===== config.mk =====
export PLATFORM = asap7
export DESIGN_NAME = adc_serial_capture_flat
export DESIGN_NICKNAME = d
export VERILOG_FILES = /design/src/rtl/adc_serial_capture_if.sv /design/src/rtl/adc_serial_capture.sv /design/src/flat_wrapper.sv
export SDC_FILE = /design/constraint.sdc
export NUM_CORES = 1
export LEC_CHECK = 0
export BUFFER_PORTS_ARGS = -buffer_cell BUFx4_ASAP7_75t_R
export CAP_MARGIN = 20
export CORE_MARGIN = 1.2
export CORE_UTILIZATION = 40
export CORNER = BC
export CTS_CLUSTER_DIAMETER = 20
export DETAILED_ROUTE_END_ITERATION = 10
export GPL_TIMING_DRIVEN = 0
export HOLD_SLACK_MARGIN = 12.0
export SYNTH_ARGS = -nofsm -noshare
export SYNTH_HDL_FRONTEND = slang
export SYNTH_SLANG_ARGS = --single-unit
export TNS_END_PERCENT = 50

===== constraint.sdc =====
# times in ps, capacitances in fF
create_clock -name clk -period 520 [get_ports clk]
set_input_delay 52 -clock clk [delete_from_list [all_inputs] [get_ports clk]]
set_output_delay 52 -clock clk [all_outputs]
set_load 1 [all_outputs]

===== src/rtl/adc_serial_capture_if.sv =====
// Signal bundle between the serial ADC capture block, the ADC pins and the downstream filter.
// The master side is the capture block; the slave side is the ADC/consumer environment.
interface adc_serial_capture_if;
  localparam int unsigned DATA_W = 12;

  logic              en;
  logic              adc_sdata;
  logic              adc_cs_n;
  logic              adc_sclk;
  logic [DATA_W-1:0] dout;
  logic              dout_valid;
  logic              frame_err;
  logic              busy;

  modport master (
    input  en, adc_sdata,
    output adc_cs_n, adc_sclk, dout, dout_valid, frame_err, busy
  );

  modport slave (
    output en, adc_sdata,
    input  adc_cs_n, adc_sclk, dout, dout_valid, frame_err, busy
  );
endinterface


===== src/rtl/adc_serial_capture.sv =====
// Periodic 16-bit serial ADC frame capture with leading-zero frame check
// and offset-binary / two's-complement conversion to a 12-bit signed sample.
module adc_serial_capture #(
  parameter int unsigned CLK_DIV       = 2,
  parameter int unsigned SAMPLE_PERIOD = 100,
  parameter bit          OFFSET_BINARY = 1'b1
) (
  input  logic                  clk,
  input  logic                  rst,
  adc_serial_capture_if.master  bus
);

  localparam int unsigned DIV_W   = 8;
  localparam int unsigned PER_W   = $clog2(SAMPLE_PERIOD);
  localparam int unsigned DATA_W  = 12;
  localparam int unsigned FRAME_W = 16;
  localparam int unsigned BIT_W   = 4;

  typedef enum logic [2:0] {
    IDLE    = 3'd0,
    SETUP   = 3'd1,
    SCLK_LO = 3'd2,
    SCLK_HI = 3'd3,
    DONE    = 3'd4
  } state_t;

  state_t              state_q, state_d;
  logic [PER_W-1:0]    per_cnt_q, per_cnt_d;
  logic [DIV_W-1:0]    div_cnt_q, div_cnt_d;
  logic [BIT_W-1:0]    bit_cnt_q, bit_cnt_d;
  logic [FRAME_W-1:0]  shreg_q, shreg_d;
  logic [DATA_W-1:0]   dout_q, dout_d;
  logic                cs_n_q, cs_n_d;
  logic                sclk_q, sclk_d;
  logic                valid_q, valid_d;
  logic                err_q, err_d;
  logic                busy_q, busy_d;

  logic                start;
  logic                div_last;
  logic [DATA_W-1:0]   raw;
  logic [DATA_W-1:0]   conv;

  assign start    = bus.en && (per_cnt_q == '0) && (state_q == IDLE);
  assign div_last = (div_cnt_q == DIV_W'(CLK_DIV - 1));
  assign raw      = shreg_q[DATA_W-1:0];
  assign conv     = OFFSET_BINARY ? {~raw[DATA_W-1], raw[DATA_W-2:0]} : raw;

  // State and output registers
  always_ff @(posedge clk) begin
    if (rst) begin
      state_q   <= IDLE;
      per_cnt_q <= '0;
      div_cnt_q <= '0;
      bit_cnt_q <= '0;
      shreg_q   <= '0;
      dout_q    <= '0;
      cs_n_q    <= 1'b1;
      sclk_q    <= 1'b1;
      valid_q   <= 1'b0;
      err_q     <= 1'b0;
      busy_q    <= 1'b0;
    end else begin
      state_q   <= state_d;
      per_cnt_q <= per_cnt_d;
      div_cnt_q <= div_cnt_d;
      bit_cnt_q <= bit_cnt_d;
      shreg_q   <= shreg_d;
      dout_q    <= dout_d;
      cs_n_q    <= cs_n_d;
      sclk_q    <= sclk_d;
      valid_q   <= valid_d;
      err_q     <= err_d;
      busy_q    <= busy_d;
    end
  end

  // Next-state logic; pin and status outputs are decoded from the next state
  always_comb begin
    state_d   = state_q;
    div_cnt_d = div_cnt_q;
    bit_cnt_d = bit_cnt_q;
    shreg_d   = shreg_q;
    dout_d    = dout_q;
    valid_d   = 1'b0;
    err_d     = 1'b0;

    if (!bus.en || (per_cnt_q == PER_W'(SAMPLE_PERIOD - 1))) begin
      per_cnt_d = '0;
    end else begin
      per_cnt_d = PER_W'(per_cnt_q + PER_W'(1));
    end

    case (state_q)
      IDLE: begin
        if (start) begin
          state_d   = SETUP;
          div_cnt_d = '0;
          bit_cnt_d = '0;
        end
      end
      SETUP: begin
        if (div_last) begin
          state_d   = SCLK_LO;
          div_cnt_d = '0;
        end else begin
          div_cnt_d = DIV_W'(div_cnt_q + DIV_W'(1));
        end
      end
      SCLK_LO: begin
        // Leaving SCLK_LO is the edge where adc_sclk rises: sample the data bit here
        if (div_last) begin
          state_d   = SCLK_HI;
          div_cnt_d = '0;
          shreg_d   = {shreg_q[FRAME_W-2:0], bus.adc_sdata};
        end else begin
          div_cnt_d = DIV_W'(div_cnt_q + DIV_W'(1));
        end
      end
      SCLK_HI: begin
        if (div_last) begin
          div_cnt_d = '0;
          bit_cnt_d = BIT_W'(bit_cnt_q + BIT_W'(1));
          if (bit_cnt_q == BIT_W'(FRAME_W - 1)) begin
            state_d = DONE;
            if (shreg_q[FRAME_W-1:DATA_W] == '0) begin
              dout_d  = conv;
              valid_d = 1'b1;
            end else begin
              err_d   = 1'b1;
            end
          end else begin
            state_d = SCLK_LO;
          end
        end else begin
          div_cnt_d = DIV_W'(div_cnt_q + DIV_W'(1));
        end
      end
      DONE:    state_d = IDLE;
      default: state_d = IDLE;
    endcase

    cs_n_d = (state_d == IDLE) || (state_d == DONE);
    sclk_d = (state_d != SCLK_LO);
    busy_d = (state_d != IDLE);
  end

  assign bus.adc_cs_n   = cs_n_q;
  assign bus.adc_sclk   = sclk_q;
  assign bus.dout       = dout_q;
  assign bus.dout_valid = valid_q;
  assign bus.frame_err  = err_q;
  assign bus.busy       = busy_q;

endmodule


===== src/flat_wrapper.sv =====
// flat-port wrapper written by rule: the top's interface ports become plain ports
module adc_serial_capture_flat 
#(
  parameter int unsigned CLK_DIV       = 2,
  parameter int unsigned SAMPLE_PERIOD = 100,
  parameter bit          OFFSET_BINARY = 1'b1
)
  (clk, rst, bus_en, bus_adc_sdata, bus_adc_cs_n, bus_adc_sclk, bus_dout, bus_dout_valid, bus_frame_err, bus_busy);
  adc_serial_capture_if bus_i ();
  input  logic clk;
  input  logic rst;
  input wire logic [$bits(bus_i.en)-1:0] bus_en;
  input wire logic [$bits(bus_i.adc_sdata)-1:0] bus_adc_sdata;
  output wire logic [$bits(bus_i.adc_cs_n)-1:0] bus_adc_cs_n;
  output wire logic [$bits(bus_i.adc_sclk)-1:0] bus_adc_sclk;
  output wire logic [$bits(bus_i.dout)-1:0] bus_dout;
  output wire logic [$bits(bus_i.dout_valid)-1:0] bus_dout_valid;
  output wire logic [$bits(bus_i.frame_err)-1:0] bus_frame_err;
  output wire logic [$bits(bus_i.busy)-1:0] bus_busy;
  assign bus_i.en = bus_en;
  assign bus_i.adc_sdata = bus_adc_sdata;
  assign bus_adc_cs_n = bus_i.adc_cs_n;
  assign bus_adc_sclk = bus_i.adc_sclk;
  assign bus_dout = bus_i.dout;
  assign bus_dout_valid = bus_i.dout_valid;
  assign bus_frame_err = bus_i.frame_err;
  assign bus_busy = bus_i.busy;
  adc_serial_capture #(.CLK_DIV(CLK_DIV), .SAMPLE_PERIOD(SAMPLE_PERIOD), .OFFSET_BINARY(OFFSET_BINARY)) u_core (.clk(clk), .rst(rst), .bus(bus_i));
endmodule

Yosys cells after proc, flatten, opt, wreduce, memory -nomap -nowiden
Cells that the tools add are included.
{"block": "totals", "romBits": 0, "latch_bits": 0, "out_inout_bits": 17, "wordCells": 61, "in_bits": 4, "ramBits": 0, "mem_count": 0, "regBits": 55}
{"block": "op_classes", "shifts": 0, "n_lt_le_gt_ge": 0, "eq_ne": 10, "div_mod_pow": 0, "muxes": 14, "bitwise_logic": 4, "n_reduce_logical": 19, "multipliers": 0, "add_sub_neg": 3}
{"op": "$mux W8", "count": 2}
{"op": "$pmux W8 S2", "count": 1}
{"op": "$mux W3", "count": 5}
{"op": "$pmux W3 S4", "count": 1}
{"op": "$add A8 B1 Y8 const B", "count": 1}
{"op": "$eq A8 B1 Y1 const B", "count": 1}
{"op": "$mux W4", "count": 2}
{"op": "$pmux W4 S2", "count": 1}
{"op": "$add A7 B1 Y7 const B", "count": 1}
{"op": "$eq A7 B7 Y1 const B", "count": 1}
{"op": "$logic_not A7 Y1", "count": 1}
{"op": "$eq A3 B2 Y1 const B", "count": 2}
{"op": "$logic_not A3 Y1", "count": 2}
{"op": "$add A4 B1 Y4 const B", "count": 1}
{"op": "$eq A4 B4 Y1 const B", "count": 1}
{"op": "$logic_not A4 Y1", "count": 1}
{"op": "$ne A2 B1 Y1 const B", "count": 2}
{"op": "$not A1 Y1", "count": 4}
{"op": "$reduce_and A2 Y1", "count": 2}
{"op": "$reduce_and A4 Y1", "count": 1}
{"op": "$reduce_bool A2 Y1", "count": 2}
{"op": "$reduce_or A4 Y1", "count": 1}
{"op": "$eq A3 B1 Y1 const B", "count": 1}
{"op": "$eq A3 B3 Y1 const B", "count": 1}
{"op": "9 further kinds", "count": 12}

Depth between registers and ports, before layout
Gate-level depths: netlist of the first run.
{"block": "depth", "word_depth": 7, "ltp_mapped": 8, "depth_no_buf": 5}

Worst setup path after synthesis of the first run
No wires, ideal clock.
{"block": "synth_timing", "kind": "register -> register", "start": "register u_core.div_cnt_q[2]", "end": "register u_core.dout_q[11] (netlist: u_core.bus.dout[11])", "synth_period_minus_slack_ps": 199.3, "setup_slack_ps": 320.7, "path_stages_with_launch": 8, "arrival_ps": 184.1, "t_required_ps": 504.8, "setup_ps": 15.2, "cell_sequence": "DFFHQNx1 > NAND2x1 > OR5x1 > OR4x1 > BUFx6f > BUFx12f > NAND2x1 > OA211x2"}
{"block": "synth_between", "elab_chain_len": 2}
{"element": "start, declared", "line_no": "adc_serial_capture.sv:29", "rtl": "logic [DIV_W-1:0] div_cnt_q, div_cnt_d;"}
{"element": "start signal, assigned", "line_no": "adc_serial_capture.sv:66", "rtl": "div_cnt_q <= div_cnt_d;"}
{"element": "$eq A8 B1 Y1", "line_no": "adc_serial_capture.sv:45", "rtl": "assign div_last = (div_cnt_q == DIV_W'(CLK_DIV - 1));"}
{"element": "$reduce_and A4 Y1 (no source line)"}
{"element": "end signal, assigned", "line_no": "adc_serial_capture.sv:69", "rtl": "dout_q <= dout_d;"}
{"element": "end, declared", "line_no": "adc_serial_capture.sv:32", "rtl": "logic [DATA_W-1:0] dout_q, dout_d;"}
Every way passes these cells.
A chain may end at the register's enable or synchronous reset.

Final worst setup path of the first run
{"block": "layout_timing", "start": "register u_core.div_cnt_q[2]", "end": "register u_core.dout_q[7] (netlist: u_core.bus.dout[7])"}
The elaborated chain is that of the path after synthesis.

==> reports/results.tsv, run 1 <==
stage	metric	value	unit
worst_hold_path	Tightest Hold Check Type	input pin to register	
synthesis	syn nets	286	
sta	worst setup margin	303	ps
die	total die area	142	sq um
finish	Finished Core Util	47.6	%
worst_setup_path	CP Class	register to register	
clock_tree	post-cts resize count	0	
route	drc violations	0	
route	Post-Route WL	577	um
worst_setup_path	CP arrival	255	ps
worst_setup_path	startpoint types	register	
route	DRT iter0 DRCs	43	
job	max_cap viols	0	
finish	commonest non-fill, non-tap cells in the layout	55 x DFFHQNx1, 52 x INVx1, 31 x OA211x2	
route	First-pass DRT Iterations	3	
route	Vias/cell	6.07	
global_routing	GR Util All Layers	5.24	%
global_routing	largest net degree at the start of global routing	21	
synthesis	Yosys reg bits	55	
power	VDD IR-drop max	0.00159	V
route	routed len/inst	1.53	um
placed_design	port bufs	20	
sta	Final period util	41.7	%
global_routing	number of global-route vias before repair	2178	
clock_tree	Sink Count	55	
worst_setup_path	CP Max Fanout	10	
worst_setup_path	worst endpoint required time	558	ps
sta	Max Freq	4610	MHz
clock_tree	hold buffers post-CTS	0	
worst_setup_path	crit path cell chain	NAND2x1, OR5x1, OR4x1, BUFx6f, BUFx12f, NAND2x1, OA211x2	
sta	Least-Margin Pin Slew	44.2	ps
synthesis	Mapped Area	36.3	sq um
finish	most common cell after layout, fill and taps aside	DFFHQNx1	
die	Starting Density	41.8	%
placed_design	GP Congestion	0.530	
worst_setup_path	Max stage delay cell, worst path	DFFHQNx1	
synthesis	sequential cell area fraction in the yosys report	44.2	%
synthesis	Post-synth ARST share	0	%
route	routed vias	2293	
finish	share of cells above drive strength 1	34.5	%
finish	Seq. cell area	16.0	sq um
worst_setup_path	most frequent CP cell	NAND2x1	
sta	Final Hold Viols	0	
synthesis	leading area contributor after synthesis	DFFHQNx1	
synthesis	Synth cell types	27	
power	Leak Pwr	28.1	nW
placed_design	Post-Place Worst Slack	307	ps
sta	WHS	23.0	ps
worst_setup_path	CP max stage delay	59	ps
clock_tree	Worst-path clk slew	44	ps
clock_tree	clk buf depth	2	
placed_design	detailed placement HPWL	422	um
finish	Layout Nets	313	
synthesis	gate count of the mapped netlist	282	
sta	count of pins over their slew limit	0	
clock_tree	# H-tree levels	2	
synthesis	Post-synth top flop	DFFHQNx1	
power	PD cells	6680	nW/um^2
sta	TNS Setup	0	ps
sta	min cycle time layout	217	ps
finish	Area growth syn-to-layout	13.7	%
synthesis	Synth area leaders	DFFHQNx1 44%, OA211x2 10%, INVx1 6.3%	
worst_setup_path	CP endpoint kind	register	
finish	multi-input logic area	16.3	sq um
synthesis	synthesized area per cell	0.129	sq um
route	Post-DRT Antenna Nets	0	
synthesis	share of the synthesized area in the top cell type	44.2	%
global_routing	first-pass GRT wire length	974	um
finish	number of diodes	0	
worst_setup_path	CP delay by family, top	simple AND/OR/NAND/NOR gates	
clock_tree	Setup Buffers After CTS	0	
clock_tree	CTS Buf Count	5	
synthesis	warnings from Yosys	1	
sta	RSZ-0062 raised after global routing	no	
sta	max_slew headroom	86.2	%
die	Die X	11.9	um
global_routing	Overflow after GRT	0	
worst_setup_path	crit path buf inv count	2	
finish	fill count	455	
die	Site Rows	34	
die	die height	11.9	um
power	Final Power	0.000276	W
sta	skew final	6.34	ps
clock_tree	CTS root buf	BUFx2	
die	io pins	21	
die	Core ar.	86.8	sq um
run_status	status	completed	
sta	final setup vio count	0	
clock_tree	TritonCTS clock tree	done	
clock_tree	worst skew pair latency	47	ps
==> area by class of cell <==
class	count	area share (%)
clock inverters	3	1.38
flip-flops and latches	55	38.9
inverters	52	5.51
plain buffers	17	3.99
multi-input cells	158	39.6
clock buffers	5	0.883
well taps	68	4.81
repair buffers	20	4.95
==> flip-flops by register name, indices dropped and copies added, names as in the netlist <==
signal                 flops
u_core.bus.adc_sclk        1
u_core.bus.busy            1
u_core.bus.adc_cs_n        1
u_core.bit_cnt_q           4
u_core.bus.dout_valid      1
u_core.bus.frame_err       1
u_core.per_cnt_q           7
u_core.state_q             3
u_core.shreg_q            16
u_core.bus.dout           12
u_core.div_cnt_q           8
==> routing by layer <==
layer,share of wire [%],vias up,GRT usage [%],routed length [um]
M7,0,-,0,0
M6,0,0,0,0
M5,2.1,0,1.28,12
M4,6.9,14,1.70,40
M3,46,78,9.93,265
M2,45,1215,12.6,258
M1,-,986,-,-
==> path summary, 6_finish.rpt <==
| kind | slack [ps] | to | cells past startpoint | startpoint |
|---|---|---|---|---|
| worst max register to register | 303 | u_core.bus.dout[7] | 7 | u_core.div_cnt_q[2] |
| worst max-delay path | 303 | u_core.bus.dout[7] | 7 | u_core.div_cnt_q[2] |
| worst min-delay path | 23 | u_core.state_q[2] | 3 | rst |
| worst min register to register | 49 | u_core.per_cnt_q[4] | 2 | u_core.per_cnt_q[4] |
==> Yosys cell counts, types with 6 or more instances <==
master and instances:
NOR2x1 8, OA211x2 31, DFFHQNx1 55, OA21x2 6, OR4x1 6, XNOR2x2 7
AO21x1 16, NAND2x1 26, INVx1 52, AND4x1 6, AND3x1 16, AND2x2 10
OR3x1 7, BUFx2 13
==> where the power goes <==
group          switching (W)  internal (W)  leakage [nW]
clock network      0.0000618     0.0000214         0.567
registers         0.00000145      0.000163          8.99
logic              0.0000158     0.0000125          18.5
total              0.0000790      0.000197          28.1
==> logic make-up (layout without fill, tap and decap cells) <==
| group | count (synthesis) | after routing | share of synthesized area [%] |
|---|---|---|---|
| buf+inv | 69 | 97 | 10.8 |
| simple gates | 89 | 89 | 23.1 |
| xor+xnor | 9 | 9 | 3.98 |
| flops | 55 | 55 | 44.2 |
| compound gates | 60 | 60 | 17.9 |
==> tightest hold or removal path, stage by stage <==
cell	delay, ps
BUFx4	17
OR3x1	11
INVx1	5
==> stage by stage <==
step	cells	cell area (sq um)
4_1_cts	378	41.3
6_report	378	41.3
5_1_grt	378	41.3
3_5_place_dp	370	40.3
2_1_floorplan	282	36.3
3_3_place_gp	370	40.3
Power figures use the tool's default switching activity.
==> inputs of run 2 (changes only) <==
- clock period: 520 -> 190 ps (I/O delays scaled with it)
==> run 2 against run 1 <==
Fmax is 13% higher; via count is 8.1% higher; clock power grew to 3.1 times the previous value; global-route usage is 0.28 points higher; final cell count is 6.9% higher; wire length is 6.2% higher; sequential share of layout area is 2.3 points lower; total power grew to 2.9 times the previous value; largest power group unchanged; worst hold slack worse by 4.6 ps; the run now ends with negative setup slack unresolved; cell area is 6.8% higher; first-iteration DRC count is 86% higher; register-to-register slack worse by 310 ps.
==> reports/results.tsv, run 2 (synthesis results as in run 1) <==
stage	metric	value	unit
run_status	status	finished with violations	
run_status	failing checks	negative setup slack	
worst_setup_path	CP Max Fanout	5	
finish	number of diodes	0	
sta	skew final	4.55	ps
finish	Largest Register	u_core.shreg_q	
power	Leak Pwr	32.6	nW
clock_tree	# H-tree levels	2	
placed_design	port bufs	20	
power	PD cells	18000	nW/um^2
route	routed len/inst	1.52	um
finish	share of cells above drive strength 1	42.3	%
worst_setup_path	CP arrival	227	ps
finish	Area growth syn-to-layout	21.4	%
sta	count of pins over their slew limit	0	
route	Post-DRT Antenna Nets	0	
sta	min cycle time layout	192	ps
worst_hold_path	Tightest Hold Check Type	input pin to register	
placed_design	detailed placement HPWL	424	um
sta	Final Hold Viols	0	
global_routing	Overflow after GRT	0	
die	Starting Density	41.8	%
route	First-pass DRT Iterations	4	
clock_tree	TritonCTS clock tree	done	
finish	max reg flops	16	
finish	commonest non-fill, non-tap cells in the layout	52 x INVx1, 51 x DFFHQNx1, 31 x OA211x2	
route	Vias/cell	6.13	
worst_setup_path	startpoint types	register	
power	VDD IR-drop max	0.00731	V
die	Die X	11.9	um
die	io pins	21	
clock_tree	Worst-path clk slew	37	ps
worst_setup_path	CP endpoint kind	register	
sta	worst setup margin	-2.13	ps
die	total die area	142	sq um
route	routed vias	2478	
finish	Finished Core Util	50.8	%
finish	fill count	470	
route	WL M3	300	um
sta	Final period util	101	%
global_routing	first-pass GRT wire length	1020	um
clock_tree	CTS root buf	BUFx2	
finish	fin area	44.1	sq um
sta	Least-Margin Pin Slew	40.0	ps
clock_tree	Sink Count	55	
clock_tree	CTS Buf Count	5	
placed_design	Area after DPL	40.3	sq um
worst_setup_path	CP Class	register to register	
route	drc violations	0	
sta	TNS Setup	-15.7	ps
global_routing	number of global-route vias before repair	2319	
sta	RSZ-0062 raised after global routing	yes	
worst_setup_path	worst endpoint required time	225	ps
clock_tree	worst skew pair latency	44	ps
finish	multi-input logic area	16.6	sq um
route	wire length on M2	256	um
route	Post-Route WL	613	um
route	M4 WL post-DR	41	um
global_routing	GR Util All Layers	5.51	%
placed_design	GP Congestion	0.521	
die	die height	11.9	um
die	Core ar.	86.8	sq um
job	max_cap viols	0	
global_routing	largest net degree at the start of global routing	18	
finish	Seq. cell area	16.1	sq um
clock_tree	clk buf depth	2	
finish	Layout Nets	339	
sta	max_slew headroom	87.5	%
finish	most common cell after layout, fill and taps aside	INVx1	
placed_design	Post-Place Worst Slack	-21.6	ps
route	DRT iter0 DRCs	80	
sta	Max Freq	5200	MHz
die	Site Rows	34	
sta	final setup vio count	11	
==> run 2: stage by stage <==
stage	power (W)	hold slack [ps]	cells
after global routing	0.000815	16.5	404
after detailed placement	0.000543	43.8	370
after global placement	0.000543	44.2	370
after CTS	0.000798	16.4	397
after floorplan	0.000528	22.6	282
final	0.000795	18.4	404
==> run 2: worst paths after layout <==
check	startpoint	endpoint	slack, ps	cells past startpoint
max	u_core.bit_cnt_q[2]	u_core.bus.dout[0]	-2	7
min reg2reg	u_core.per_cnt_q[2]	u_core.per_cnt_q[2]	50	2
max reg2reg	u_core.bit_cnt_q[2]	u_core.bus.dout[0]	-2	7
min	rst	u_core.div_cnt_q[1]	18	5
==> run 2: report_power, final <==
part            total, W  internal (W)  switching (W)
registers       0.000448      0.000444     0.00000367
clock network   0.000258      0.000113       0.000145
logic          0.0000889     0.0000421      0.0000469
total           0.000795      0.000600       0.000195
==> run 2: metal layers <==
layer	GRT usage [%]	share of wire [%]
M3	11.4	49
M2	12.3	42
M6	0	0
M4	1.53	6.7
M7	0	0
M5	1.49	2.6
==> run 2: final cells by class <==
cell class              instances  area share, %
repair buffers                 48           10.4
inverters                      52           5.16
clock inverters                 2          0.331
plain buffers                  15           3.57
well taps                      68           4.50
flip-flops and latches         55           36.5
clock buffers                   6           1.82
multi-input cells             158           37.7
==> run 2: timing repair <==
item | CTS | global route
endpoints found under the hold margin | 9 | 0
resized for setup | 12 | 9
gates cloned | 1 | 0
pin swaps | 6 | 20
setup endpoints to repair | 33 | 34
hold buffers | 5 | 0
setup buffers | 14 | 8
==> run 2: worst max-delay path, cell delays in order (launching register included) <==
cell,delay [ps]
DFFHQNx1,50
OR3x1,26
OR2x2,19
OR4x1,27
BUFx6f,17
BUFx4f,16
NAND2x1,7
OA211x2,20
